`src/rtl/row_clear_scanner.sv`:
```
`default_nettype none
// ============================================================================
// Module   : row_clear_scanner
// Brief    : Scans playfield rows bottom-up after a piece lands, finds groups
//            of up to four adjacent full rows, requests their clearing
//            synchronised to the vertical-sync falling edge, waits for the
//            playfield to settle and rescans until no full row remains.
//            Optional macro ROW_CLEAR_SCORE_EN enables the score accumulator.
// Revision : 1.0 - initial release
// ============================================================================
module row_clear_scanner #(
    parameter int          ROWS       = 20,
    parameter logic [15:0] BG_COLOR   = 16'h000F,
    parameter int          CLEAR_WAIT = 1024
) (
    input  logic              clk,
    input  logic              reset,
    input  logic              scan_start,
    input  logic              vs,
    input  logic              row_ready,
    input  logic [9:0][15:0]  read_reg,
    output logic              row_ld,
    output logic [7:0]        row,
    output logic              clear_the_row_ho,
    output logic [7:0]        clear_row,
    output logic [7:0]        clear_num_rows,
    output logic              busy,
    output logic              scan_done,
    output logic [4:0]        lines_cleared,
    output logic [15:0]       score
);

    localparam int          c_settle_w   = (CLEAR_WAIT > 1) ? $clog2(CLEAR_WAIT) : 1;
    localparam logic [c_settle_w-1:0] c_settle_last = c_settle_w'(CLEAR_WAIT - 1);
    localparam logic [7:0]  c_top_row    = 8'(ROWS - 1);

    typedef enum logic [2:0] {
        S_IDLE   = 3'd0,
        S_REQ    = 3'd1,
        S_WAIT   = 3'd2,
        S_EVAL   = 3'd3,
        S_CLEAR  = 3'd4,
        S_SETTLE = 3'd5,
        S_DONE   = 3'd6
    } state_t;

    state_t                  state_q, state_d;
    logic [7:0]              row_q, row_d;
    logic [2:0]              cnt_q, cnt_d;
    logic [7:0]              bottom_q, bottom_d;
    logic                    full_q, full_d;
    logic [7:0]              clear_row_q, clear_row_d;
    logic [7:0]              clear_num_q, clear_num_d;
    logic [4:0]              lines_q, lines_d;
    logic                    vs_seen_q, vs_seen_d;
    logic [c_settle_w-1:0]   settle_q, settle_d;
    logic                    row_ld_q, clear_ho_q, busy_q, scan_done_q;

    logic                    w_row_full;
    logic                    w_enter_clear;
    logic [2:0]              w_clr_cnt;
    logic [7:0]              w_clr_bottom;
    logic [5:0]              w_lines_sum;

    // A row is full only when no column holds the background value
    always_comb begin
        w_row_full = 1'b1;
        for (int c = 0; c < 10; c++) begin
            if (read_reg[c] == BG_COLOR) begin
                w_row_full = 1'b0;
            end
        end
    end

    // Next-state and datapath logic for the scan / clear / settle sequence
    always_comb begin
        state_d       = state_q;
        row_d         = row_q;
        cnt_d         = cnt_q;
        bottom_d      = bottom_q;
        full_d        = full_q;
        clear_row_d   = clear_row_q;
        clear_num_d   = clear_num_q;
        lines_d       = lines_q;
        vs_seen_d     = vs_seen_q;
        settle_d      = settle_q;
        w_enter_clear = 1'b0;
        w_clr_cnt     = cnt_q;
        w_clr_bottom  = bottom_q;
        w_lines_sum   = 6'd0;

        case (state_q)
            S_IDLE: begin
                if (scan_start) begin
                    row_d   = c_top_row;
                    cnt_d   = 3'd0;
                    lines_d = 5'd0;
                    state_d = S_REQ;
                end
            end
            S_REQ: state_d = S_WAIT;
            S_WAIT: begin
                if (row_ready) begin
                    full_d  = w_row_full;
                    state_d = S_EVAL;
                end
            end
            S_EVAL: begin
                if (full_q) begin
                    cnt_d = cnt_q + 3'd1;
                    if (cnt_q == 3'd0) begin
                        bottom_d = row_q;
                    end
                    if ((cnt_d == 3'd4) || (row_q == 8'd0)) begin
                        w_enter_clear = 1'b1;
                        w_clr_cnt     = cnt_d;
                        w_clr_bottom  = (cnt_q == 3'd0) ? row_q : bottom_q;
                    end else begin
                        row_d   = row_q - 8'd1;
                        state_d = S_REQ;
                    end
                end else if (cnt_q != 3'd0) begin
                    w_enter_clear = 1'b1;
                end else if (row_q == 8'd0) begin
                    state_d = S_DONE;
                end else begin
                    row_d   = row_q - 8'd1;
                    state_d = S_REQ;
                end
            end
            S_CLEAR: begin
                // Release only on a falling edge that follows a seen-high vs
                if (vs_seen_q && !vs) begin
                    state_d  = S_SETTLE;
                    settle_d = '0;
                end else if (vs) begin
                    vs_seen_d = 1'b1;
                end
            end
            S_SETTLE: begin
                if (settle_q == c_settle_last) begin
                    cnt_d   = 3'd0;
                    row_d   = c_top_row;
                    state_d = S_REQ;
                end else begin
                    settle_d = settle_q + 1'b1;
                end
            end
            S_DONE:  state_d = S_IDLE;
            default: state_d = S_IDLE;
        endcase

        // Group results are captured once, at the transition into CLEAR
        if (w_enter_clear) begin
            state_d     = S_CLEAR;
            clear_row_d = w_clr_bottom;
            clear_num_d = {5'd0, w_clr_cnt};
            w_lines_sum = {1'b0, lines_q} + {3'd0, w_clr_cnt};
            lines_d     = (w_lines_sum > 6'd31) ? 5'd31 : w_lines_sum[4:0];
            vs_seen_d   = vs;
        end
    end

    // State and datapath registers; outputs registered from the next state
    always_ff @(posedge clk) begin
        if (reset) begin
            state_q     <= S_IDLE;
            row_q       <= 8'd0;
            cnt_q       <= 3'd0;
            bottom_q    <= 8'd0;
            full_q      <= 1'b0;
            clear_row_q <= 8'd0;
            clear_num_q <= 8'd0;
            lines_q     <= 5'd0;
            vs_seen_q   <= 1'b0;
            settle_q    <= '0;
            row_ld_q    <= 1'b0;
            clear_ho_q  <= 1'b0;
            busy_q      <= 1'b0;
            scan_done_q <= 1'b0;
        end else begin
            state_q     <= state_d;
            row_q       <= row_d;
            cnt_q       <= cnt_d;
            bottom_q    <= bottom_d;
            full_q      <= full_d;
            clear_row_q <= clear_row_d;
            clear_num_q <= clear_num_d;
            lines_q     <= lines_d;
            vs_seen_q   <= vs_seen_d;
            settle_q    <= settle_d;
            row_ld_q    <= (state_d == S_REQ);
            clear_ho_q  <= (state_d == S_CLEAR);
            busy_q      <= (state_d != S_IDLE);
            scan_done_q <= (state_d == S_DONE);
        end
    end

`ifdef ROW_CLEAR_SCORE_EN
    logic [15:0] score_q, score_d;
    logic [15:0] w_score_inc;
    logic [16:0] w_score_sum;

    // Line-clear points by group size, saturating at the 16-bit maximum
    always_comb begin
        case (w_clr_cnt)
            3'd1:    w_score_inc = 16'd40;
            3'd2:    w_score_inc = 16'd100;
            3'd3:    w_score_inc = 16'd300;
            3'd4:    w_score_inc = 16'd1200;
            default: w_score_inc = 16'd0;
        endcase
        w_score_sum = {1'b0, score_q} + {1'b0, w_score_inc};
        score_d     = score_q;
        if (w_enter_clear) begin
            score_d = w_score_sum[16] ? 16'hFFFF : w_score_sum[15:0];
        end
    end

    // Score accumulator register
    always_ff @(posedge clk) begin
        if (reset) begin
            score_q <= 16'd0;
        end else begin
            score_q <= score_d;
        end
    end

    assign score = score_q;
`else
    assign score = 16'h0000;
`endif

    assign row_ld           = row_ld_q;
    assign row              = row_q;
    assign clear_the_row_ho = clear_ho_q;
    assign clear_row        = clear_row_q;
    assign clear_num_rows   = clear_num_q;
    assign busy             = busy_q;
    assign scan_done        = scan_done_q;
    assign lines_cleared    = lines_q;

endmodule
`default_nettype wire

```
`config.mk`:
```
export PLATFORM = asap7
export DESIGN_NAME = row_clear_scanner
export DESIGN_NICKNAME = d
export VERILOG_FILES = /design/src/rtl/row_clear_scanner.sv
export SDC_FILE = /design/constraint.sdc
export NUM_CORES = 1
export LEC_CHECK = 0
export BUFFER_PORTS_ARGS = -buffer_cell BUFx2_ASAP7_75t_R
export CORE_ASPECT_RATIO = 1.75
export CORE_UTILIZATION = 40
export CORNER = TC
export CTS_CLUSTER_SIZE = 16
export DETAILED_ROUTE_END_ITERATION = 6
export GPL_TIMING_DRIVEN = 0
export PLACE_DENSITY = 0.72
export SKIP_CTS_REPAIR_TIMING = 1
export SLEW_MARGIN = 20
export SYNTH_ARGS = -nofsm -noshare
export SYNTH_HDL_FRONTEND = slang
export SYNTH_SLANG_ARGS = --single-unit
```
`constraint.sdc`:
```
# times in ps, capacitances in fF
create_clock -name clk -period 380 [get_ports clk]
set_input_delay 57 -clock clk [delete_from_list [all_inputs] [get_ports clk]]
set_output_delay 57 -clock clk [all_outputs]
set_load 5 [all_outputs]
```
-- After elaboration in Yosys (flattened, before gate mapping)
Index checks and enable logic that the tools add are counted.
- add/subtract/negate cells: 4
- magnitude comparators: 1
- eq/ne operators: 29
- muxes and demuxes: 53
- reductions and logical operators: 21
- operators by type and width (operator ; number):
    == test 16 x 4 -> 1 bit, second input constant ; 10
    2-to-1 mux 8 bit ; 10
    2-to-1 mux 3 bit ; 15
    case mux 8 bit (3 select lines) ; 1
    2-to-1 mux 10 bit ; 2
    2-to-1 mux 5 bit ; 4
    case mux 10 bit (2 select lines) ; 1
    2-to-1 mux 1 bit ; 18
    case mux 3 bit (6 select lines) ; 1
    == test 3 bit, second input constant ; 5
    != test 2 bit, second input constant ; 6
    adder 10 x 1 -> 10 bit, second input constant ; 1
    == test 10 bit, second input constant ; 1
    nonzero test 2 bit ; 5
    != test 3 bit, second input constant ; 3
    case mux 3 bit (3 select lines) ; 1
    nonzero test 3 bit ; 3
    logical NOT 8 bit ; 1
    subtractor 8 x 1 -> 8 bit, second input constant ; 1
    adder 5 x 3 -> 6 bit ; 1
    == test 3 x 1 -> 1 bit, second input constant ; 2
    == test 3 x 2 -> 1 bit, second input constant ; 2
    greater-than comparator 6 x 5 -> 1 bit, second input constant ; 1
    logical NOT 3 bit ; 2
    other kinds (8) ; 11
- register bits: 54
- input port bits: 165
- output and inout bits: 49
- word-level logic and storage cells: 122

-- Longest topological paths before layout
Gate-level depths: netlist of the first run.
- depth in word-level cells: 11
- gate-level depth with buffers: 11
- mapped depth without buffers: 10

-- Least setup slack after synthesis of the first run
OpenSTA, ideal clock, no wires.
- path kind: flip-flop to flip-flop
- start: reg settle_q[0]
- end: reg row_q[2], in the netlist row[2]
- library setup time: 20.3 ps
- data arrival time: 345.3 ps
- data required time: 359.7 ps
- setup slack: 14.4 ps
- cell stages (with the launch flop): 8
- path buffers: 0
- clock period less this slack: 365.6 ps
- cell sequence: DFFHQNx1 OR3x1 OR5x2 OAI21x1 AND4x2 AND2x4 AND5x1 AO221x2
- cells in the longest elaborated chain, start to end: 3
- RTL lines (element ; RTL line ; source):
    start, declared ; 56 ; logic [c_settle_w-1:0] settle_q, settle_d;
    start signal, assigned ; 191 ; settle_q <= settle_d;
    == test 10 bit ; 141 ; if (settle_q == c_settle_last) begin
    != test 2 bit (no line) ; - ;
    AND reduction 6 bit (no line) ; - ;
    end signal, assigned ; 183 ; row_q <= row_d;
    end, declared ; 48 ; logic [7:0] row_q, row_d;
Every way passes these cells.
A chain may end at the register's enable or synchronous reset.

-- Final worst setup path of the first run
- start: reg settle_q[1]
- end: reg row_q[2], in the netlist row[2]
Same word-level chain as after synthesis.

==> impl_metrics.env, run 1 <==
export IMPL_final_nets=840
export IMPL_vdd_drop_max_mv=2.39
export IMPL_yosys_top_cells_area="DFFHQNx1 (31%), OR4x1 (8.1%), INVx1 (7.2%), NAND2x1 (5.3%), BUFx2 (4.7%)"
export IMPL_setup_tns_ps=0
export IMPL_arrival_ps=418
export IMPL_hold_end="lines_cleared[3]"
export IMPL_die_w_um=10.5
export IMPL_start_util=0.410
export IMPL_via_per_inst=6.27
export IMPL_stdcell_count=783
export IMPL_min_from="reset"
export IMPL_maxSlewHeadroom=0.739
export IMPL_rsz0062_at_grt="false"
export IMPL_clkPwrFrac=0.209
export IMPL_insertion_delay_ps=62
export IMPL_ys_seq_elements=54
export IMPL_yosysTopAreaCell="DFFHQNx1"
export IMPL_hold_viol_final=0
export IMPL_h_tree_depth=2
export IMPL_place_hpwl_um=1340
export IMPL_syn_to_final_growth_pct=39.6
export IMPL_p_per_area_nw_per_um2=6210
export IMPL_netlist_area_leader_share=0.311
export IMPL_comb_power_share=0.366
export IMPL_drt_total_wl_um=1530
export IMPL_netlist_area_um2=50.7
export IMPL_clockRootBuffer="BUFx4"
export IMPL_clkTransAtPathRegs_ps=34
export IMPL_port_buffers=191
export IMPL_drc_errors=0
export IMPL_switchingPower_uw=154
export IMPL_ys_seq_area_frac=0.311
export IMPL_m2Wirelength_um=474
export IMPL_internal_power_uw=286
export IMPL_status="completed"
export IMPL_drv_slew=0
export IMPL_power_leakage_uw=0.0652
export IMPL_yosysWarnings=1
export IMPL_grt_max_degree=20
export IMPL_crit_required_ps=432
export IMPL_min_period_ps=366
export IMPL_cts_buffer_depth=2
export IMPL_dr_wl_m4_um=181
export IMPL_pin_count=214
export IMPL_fp_row_count=54
export IMPL_r2r_start="settle_q[1]"
export IMPL_die_h_um=16.9
export IMPL_hp_class="primary input to flop"
export IMPL_power_switching_share=0.351
export IMPL_crit_fanout=8
export IMPL_p_seq_frac=0.426
export IMPL_cts_buffers=5
export IMPL_ff2ff_path_depth=7
export IMPL_postSynth_asyncResetShare=0
export IMPL_dr_pass1_iters=4
export IMPL_core_area_um2=124
export IMPL_maxCapViolCount=0
export IMPL_place_inst=765
export IMPL_synthCells=446
export IMPL_topRoutingLayerUsed="M5"
export IMPL_cts_sinks=54
export IMPL_ys_flop_type="DFFHQNx1"
export IMPL_finalCritPeriodShare=0.964
export IMPL_routabilityCongestion=0.637
export IMPL_max_slew_worst_pin_slew_ps=83.6
export IMPL_overflow=0
export IMPL_die_area_um2=178
export IMPL_synth_distinct_cells=39
export IMPL_track_usage=0.103
export IMPL_clock_skew_ps=4.88
export IMPL_fmax_mhz=2730
export IMPL_vias=4911
export IMPL_critical_path_class="flop to flop"
export IMPL_drive_above_1_share=0.464
export IMPL_regToRegSetupSlack_ps=14
export IMPL_whs_ps=31.2
export IMPL_setup_violations_final=0
export IMPL_ant_nets=0
export IMPL_first_global_vias=4911
export IMPL_synth_area_per_cell_um2=0.114
export IMPL_wl_m3_um=747
export IMPL_drt_iter0_drc=84
export IMPL_grt_pass1_wl_um=2330
export IMPL_r2r_end="row[2]"
export IMPL_wl_per_cell_um=1.96
export IMPL_holdPathStages=3
export IMPL_start_kind="flop"
export IMPL_endpoint_kind="flop"
export IMPL_cts_tree="built"
export IMPL_num_antenna_cells=0
==> layout make-up <==
class,instances,area (um2)
tap,108,3.15
multi-input combinational,270,28.5
clock buffer,5,0.510
buffer,37,2.76
tie,21,0.919
clock inverter,3,0.744
fill,738,52.8
sequential,54,15.8
timing repair buffer,201,14.8
inverter,84,3.67
==> critical path, stage by stage, from the launching register on <==
cell and delay, ps:
DFFHQNx1 63, OR3x1 46, OR5x2 69, OAI21x1 34
AND4x2 50, AND2x4 28, AND5x1 42, AO221x2 23
==> layer usage <==
metal | vias to the layer above | GRT usage
M7 | - | 0
M6 | 0 | 0
M5 | 0 | 0.0458
M4 | 129 | 0.0445
M3 | 392 | 0.221
M2 | 2411 | 0.187
M1 | 1979 | -
==> stage by stage <==
step                      setup slack [ps]  power (uW)  area, um2   util
final                                 13.6         440       70.8  0.573
after global routing                  2.74         452       70.8  0.573
after CTS                            -10.4         441       69.9  0.566
after detailed placement             -10.6         355       68.7  0.555
after global placement               -8.14         353       68.7  0.555
after floorplan                       14.4         307       51.6      -
==> flip-flops by register name, summed over array words and instances, names as in the netlist, 3 cells and up <==
register	cells
lines_cleared	5
clear_num_rows	3
bottom_q	8
settle_q	10
row	8
clear_row	8
cnt_q	3
state_q	3
==> power groups by stage <==
stage	sequential [uW]	clock [uW]	combinational [uW]
floorplan	194	0	113
global placement	195	0	158
detailed placement	195	0	159
CTS	188	93.3	160
global route	188	96.4	168
finish	187	91.8	161
==> cell families after synthesis <==
family,after synthesis,synth area share
AO/OA/AOI/OAI,94,0.218
flip-flops,54,0.311
buffers and inverters,121,0.127
adder cells (fa/ha/maj),1,0.00403
other,1,0.000863
AND/OR/NAND/NOR,173,0.333
XOR/XNOR,2,0.00633
==> layout by cell type, fill, tap and decap left out, drive strengths merged, types with 6 or more instances in the layout <==
cell type / count
AND2: 15
AND3: 12
AND4: 10
AO21: 22
AO221: 9
AOI21: 15
BUF: 243
DFFHQN: 54
INV: 85
NAND2: 31
NOR2: 15
OA21: 13
OA211: 14
OAI21: 6
OR2: 9
OR3: 20
OR4: 41
OR5: 8
TIELO: 21
==> synth_stat cells (2+ instances only) <==
cell type and count:
AND2x2 14, AND3x1 12, AND4x1 8, AND4x2 2, AND5x1 5, AO21x1 22, AO221x1 8, AO32x1 2
AOI211x1 4, AOI21x1 15, BUFx2 33, BUFx3 4, DFFHQNx1 54, INVx1 84, NAND2x1 31, NAND3x1 4
NOR2x1 15, NOR3x1 3, OA211x2 14, OA21x2 13, OA31x2 2, OA33x2 3, OAI21x1 6, OAI22x1 2
OR2x2 9, OR3x1 19, OR4x1 40, OR5x1 7
==> how the worst max path moves through the flow <==
stage,start,to,slack (ps),cells past startpoint
2_1_floorplan,settle_q[0],row[2],14,7
3_3_place_gp,state_q[2],lines_cleared[2],-8,10
3_5_place_dp,state_q[2],lines_cleared[2],-11,10
4_1_cts,state_q[2],lines_cleared[2],-10,10
5_1_grt,state_q[0],lines_cleared[2],3,10
6_report,settle_q[1],row[2],14,7
(Power assumes the default switching activity.)
==> inputs of run 2 (changes only) <==
CELL_PAD_IN_SITES_DETAIL_PLACEMENT = 2   (was default)
CELL_PAD_IN_SITES_GLOBAL_PLACEMENT = 2   (was default)
CORE_UTILIZATION = 26   (was 40)
PLACE_DENSITY = default   (was 0.72)
PLACE_DENSITY_LB_ADDON = 0.1   (was default)
==> run 2 against run 1 <==
Core utilization is 21 points lower. Count of clock-buffer cells in the layout stayed put. Non-clock buffer count is 3 lower. Critical path depth stayed put. First-iteration DRC count is 12% lower. Cell count is 3.1% higher. Global-route usage is 2.5 points lower. Worst setup slack worse by 2.9 ps. Register-to-register slack worse by 3 ps. Power is 1.0% lower. Final area is 0.33% higher. Combinational power hardly changed. Critical path type unchanged. Largest cell class unchanged. Highest routed layer unchanged.
==> impl_metrics.env, run 2 (synthesized netlist as in run 1, its figures left out) <==
export IMPL_fp_row_count=68
export IMPL_path_cells="OR3x1 > OR5x2 > OAI21x1 > AND4x2 > AND2x4 > AND5x1 > AO221x2"
export IMPL_max_slew_worst_pin_slew_ps=89.6
export IMPL_final_cell_mix="BUFx2 (224), INVx1 (84), DFFHQNx1 (52), OR4x1 (40), NAND2x1 (30)"
export IMPL_num_antenna_cells=0
export IMPL_hp_class="primary input to flop"
export IMPL_critical_path_class="flop to flop"
export IMPL_via_per_inst=5.92
export IMPL_wl_per_cell_um=2.11
export IMPL_port_buffers=191
export IMPL_clockRootBuffer="BUFx4"
export IMPL_cts_buffers=5
export IMPL_p_per_area_nw_per_um2=6130
export IMPL_crit_required_ps=429
export IMPL_maxCapViolCount=0
export IMPL_power_switching_share=0.348
export IMPL_track_usage=0.0781
export IMPL_die_area_um2=257
export IMPL_switchingPower_uw=151
export IMPL_drt_iter0_drc=74
export IMPL_first_global_vias=5266
export IMPL_grt_max_degree=17
export IMPL_endpoint_kind="flop"
export IMPL_place_area_um2=69.5
export IMPL_pin_count=214
export IMPL_post_route_util=0.367
export IMPL_rsz0062_at_grt="false"
export IMPL_p_seq_frac=0.432
export IMPL_cts_sinks=54
export IMPL_die_w_um=12.6
export IMPL_routabilityCongestion=0.557
export IMPL_internal_power_uw=284
export IMPL_setup_violations_final=0
export IMPL_vdd_drop_max_mv=2.18
export IMPL_largest_reg_flops=10
export IMPL_crit_path_max_incr_delay_ps=71
export IMPL_crit_slowest_cell="DFFHQNx1"
export IMPL_start_kind="flop"
export IMPL_drc_errors=0
export IMPL_crit_fanout=8
export IMPL_stdcell_count=807
export IMPL_status="completed"
export IMPL_final_nets=837
export IMPL_h_tree_depth=2
export IMPL_cts_buffer_depth=2
export IMPL_power_leakage_uw=0.0646
export IMPL_overflow=0
export IMPL_fill_cells=1289
export IMPL_min_period_ps=369
export IMPL_regMostFlops="settle_q"
export IMPL_clkTransAtPathRegs_ps=32
export IMPL_maxSlewHeadroom=0.720
export IMPL_die_h_um=20.5
export IMPL_cts_tree="built"
export IMPL_grt_pass1_wl_um=2580
export IMPL_place_hpwl_um=1500
export IMPL_final_common_cell="BUFx2"
export IMPL_whs_ps=34.7
export IMPL_place_inst=793
export IMPL_p_total_uw=435
export IMPL_syn_to_final_growth_pct=40.1
export IMPL_ant_nets=0
export IMPL_dr_pass1_iters=3
export IMPL_hold_viol_final=0
export IMPL_clock_skew_ps=4.98
export IMPL_insertion_delay_ps=61
export IMPL_start_util=0.262
export IMPL_stdcell_area_um2=71.0
export IMPL_drive_above_1_share=0.465
export IMPL_drv_slew=0
export IMPL_fmax_mhz=2710
export IMPL_drt_total_wl_um=1700
export IMPL_clkPwrFrac=0.193
export IMPL_arrival_ps=418
export IMPL_finalCritPeriodShare=0.972
export IMPL_vias=4778
export IMPL_comb_power_share=0.375
export IMPL_core_area_um2=193
run 2: layout make-up:
class | count | area (um2) | share of cell area
well taps | 136 | 3.97 | 0.0558
tie cells | 21 | 0.919 | 0.0129
repair buffers | 198 | 14.5 | 0.205
plain buffers | 37 | 2.76 | 0.0388
multi-input cells | 270 | 28.7 | 0.404
inverters | 84 | 3.67 | 0.0517
clock inverters | 2 | 0.175 | 0.00246
clock buffers | 5 | 0.510 | 0.00718
flip-flops and latches | 54 | 15.8 | 0.222
run 2: final timing paths:
check | slack (ps) | endpoint | from | depth (start not counted)
setup / recovery | 11 | row[2] | settle_q[0] | 7
hold / removal | 35 | lines_cleared[3] | reset | 3
setup reg to reg | 11 | row[2] | settle_q[0] | 7
hold reg to reg | 52 | clear_num_rows[0] | clear_num_rows[0] | 1
run 2: critical path: cells and delay by family, from the launching register on:
family,cells,cell delay (ps)
compound gates,2,52
flops,1,71
simple gates,5,231
run 2: metrics by stage:
step	TNS, ps	setup WS (ps)
after global routing	0	2.69
final	0	10.7
after CTS	-50.0	-17.8
after detailed placement	-34.0	-15.9
after global placement	-30.3	-14.3
after floorplan	0	14.4
run 2: per-layer routing:
| metal | global-route usage | wire length (um) |
|---|---|---|
| M7 | 0 | 0 |
| M6 | 0 | 0 |
| M5 | 0.0432 | 200 |
| M4 | 0.0284 | 119 |
| M3 | 0.180 | 868 |
| M2 | 0.127 | 513 |
run 2: power by group through the flow:
stage          registers [uW]  clock network (uW)  logic, uW
2_1_floorplan             194                   0        113
3_3_place_gp              195                   0        161
3_5_place_dp              196                   0        162
4_1_cts                   188                86.0        162
5_1_grt                   189                90.5        172
6_report                  188                84.0        163
==> inputs of run 3 (changes only) <==
CORE_UTILIZATION = 24   (was 26)
clock period = 295 ps   (was 380 ps; I/O delays follow)
==> run 3 against run 2 <==
The flow now finishes with violations (negative setup slack). Global-route usage is 0.27 points higher. Critical endpoint is now lines_cleared[2]. Clock skew down 0.054 ps. Critical path depth rose by 2. Core utilization decreased by 0.80 points. Hold slack got worse by 15 ps. Cell count is 3.2% higher. Count of clock-buffer cells in the layout is 1 higher. Final area up 4.8%. Worst setup slack worse by 67 ps. Sequential cell count unchanged.
==> impl_metrics.env, run 3 (synthesized netlist as in run 1, its figures left out) <==
export IMPL_insertion_delay_ps=62
export IMPL_die_w_um=13.0
export IMPL_track_usage=0.0808
export IMPL_via_per_inst=6.06
export IMPL_maxSlewHeadroom=0.743
export IMPL_routabilityCongestion=0.561
export IMPL_die_h_um=21.2
export IMPL_ant_nets=0
export IMPL_die_area_um2=276
export IMPL_start_kind="flop"
export IMPL_grt_max_degree=19
export IMPL_grtUsagem3=0.168
export IMPL_grt_m2_usage=0.134
export IMPL_cp_top_family="simple AND/OR/NAND/NOR gates"
export IMPL_drc_errors=0
export IMPL_crit_required_ps=347
export IMPL_port_buffers=191
export IMPL_min_period_ps=351
export IMPL_largest_reg_flops=10
export IMPL_num_antenna_cells=0
export IMPL_fp_row_count=70
export IMPL_h_tree_depth=2
export IMPL_critPathBufInv=0
export IMPL_fill_cells=1354
export IMPL_drv_slew=0
export IMPL_power_leakage_uw=0.0711
export IMPL_core_area_um2=207
export IMPL_top_usage_layer="M3"
export IMPL_cts_buffers=5
export IMPL_regMostFlops="settle_q"
export IMPL_final_common_cell="BUFx2"
export IMPL_final_nets=858
export IMPL_fin_ws_ps=-56.5
export IMPL_pin_count=214
export IMPL_final_cell_mix="BUFx2 (219), INVx1 (82), DFFHQNx1 (52), OR4x1 (39), BUFx3 (30)"
export IMPL_stdcell_count=833
export IMPL_register_area_um2=15.8
export IMPL_violations="negative setup slack"
export IMPL_hp_class="primary input to flop"
export IMPL_overflow=0
export IMPL_dp_slack_ps=-90.2
export IMPL_maxCapViolCount=0
export IMPL_clock_skew_ps=4.92
export IMPL_crit_slowest_cell="DFFHQNx2"
export IMPL_place_inst=797
export IMPL_start_util=0.245
export IMPL_cts_sinks=54
export IMPL_syn_to_final_growth_pct=46.9
export IMPL_drt_total_wl_um=1900
export IMPL_cts_tree="built"
export IMPL_vdd_drop_max_mv=3.86
export IMPL_rsz0062_at_grt="true"
export IMPL_endpoint_kind="flop"
export IMPL_drt_iter0_drc=60
export IMPL_clockRootBuffer="BUFx4"
export IMPL_hold_viol_final=0
export IMPL_path_cells="AND5x2 > NAND3x1 > AO21x2 > XNOR2x2 > FAx1 > NOR3x1 > OA31x2 > OAI22x1 > AO21x1"
export IMPL_drive_above_1_share=0.499
export IMPL_fmax_mhz=2850
export IMPL_place_hpwl_um=1630
export IMPL_status="finished, violations left"
export IMPL_first_global_vias=5340
export IMPL_crit_path_max_incr_delay_ps=78
export IMPL_grt_pass1_wl_um=2770
export IMPL_finalCritPeriodShare=1.19
export IMPL_crit_fanout=6
export IMPL_vias=5050
export IMPL_cts_buffer_depth=2
export IMPL_setup_violations_final=34
export IMPL_max_slew_worst_pin_slew_ps=82.4
export IMPL_multi_input_area_um2=29.2
export IMPL_arrival_ps=403
export IMPL_critical_path_class="flop to flop"
export IMPL_clkTransAtPathRegs_ps=34
export IMPL_use_m4=0.0308
export IMPL_wl_per_cell_um=2.29
export IMPL_p_per_area_nw_per_um2=8470
export IMPL_dr_pass1_iters=4
[run 3: changes by cell type in the layout (fill, tap and decap cells not counted), sizes merged]
cell     change
NAND2        +1
CKINVDC      +1
INV          -1
BUF         +21
[run 3: worst paths after layout]
check	startpoint	to	slack, ps	cells after the start
setup / recovery	row[2]	lines_cleared[2]	-56	9
hold / removal	reset	lines_cleared[3]	19	3
setup reg to reg	row[2]	lines_cleared[2]	-56	9
hold reg to reg	clear_num_rows[0]	clear_num_rows[0]	53	1
[run 3: worst register-to-register path, delay by kind of cell, from the launching register on]
kind,cells,stage delay [ps]
xor gates and xnor gates,1,43
AOI/OAI and AO/OA,4,91
adders and majority gates,1,34
DFF,1,78
and+or+nand+nor,3,96
[run 3: metal layers]
layer / up-vias / routed length, um
M2: 2534 / 587
M4: 181 / 141
M7: - / 0
M6: 6 / 0
M5: 6 / 243
M1: 2016 / -
M3: 307 / 930
[run 3: stage by stage]
step | hold slack (ps) | instance area, um2 | utilization | setup TNS, ps | power (uW)
4_1_cts | 18.9 | 71.0 | 0.343 | -2067 | 609
6_report | 19.4 | 74.5 | 0.359 | -610 | 631
3_5_place_dp | 55.1 | 69.7 | 0.336 | -1985 | 463
2_1_floorplan | 51.4 | 51.7 | - | -744 | 396
5_1_grt | 18.8 | 74.5 | 0.359 | -943 | 653
3_3_place_gp | 52.9 | 69.7 | 0.336 | -1892 | 461
[run 3: final cells by class]
cell class                      instances  area share
Timing Repair Buffer                  218       0.219
Tap cell                              140      0.0548
Tie cell                               21      0.0123
Sequential cell                        54       0.212
Buffer                                 37      0.0411
Multi-Input combinational cell        271       0.392
Clock inverter                          2     0.00568
Clock buffer                            6      0.0127
Inverter                               84      0.0497
[run 3: report_power, final]
| part | leakage, uW | total, uW | internal [uW] | switching (uW) |
|---|---|---|---|---|
| Clock | 0.00157 | 150 | 69.3 | 80.2 |
| Combinational | 0.0575 | 239 | 118 | 121 |
| Sequential | 0.0120 | 242 | 233 | 8.71 |
| Total | 0.0711 | 631 | 421 | 210 |
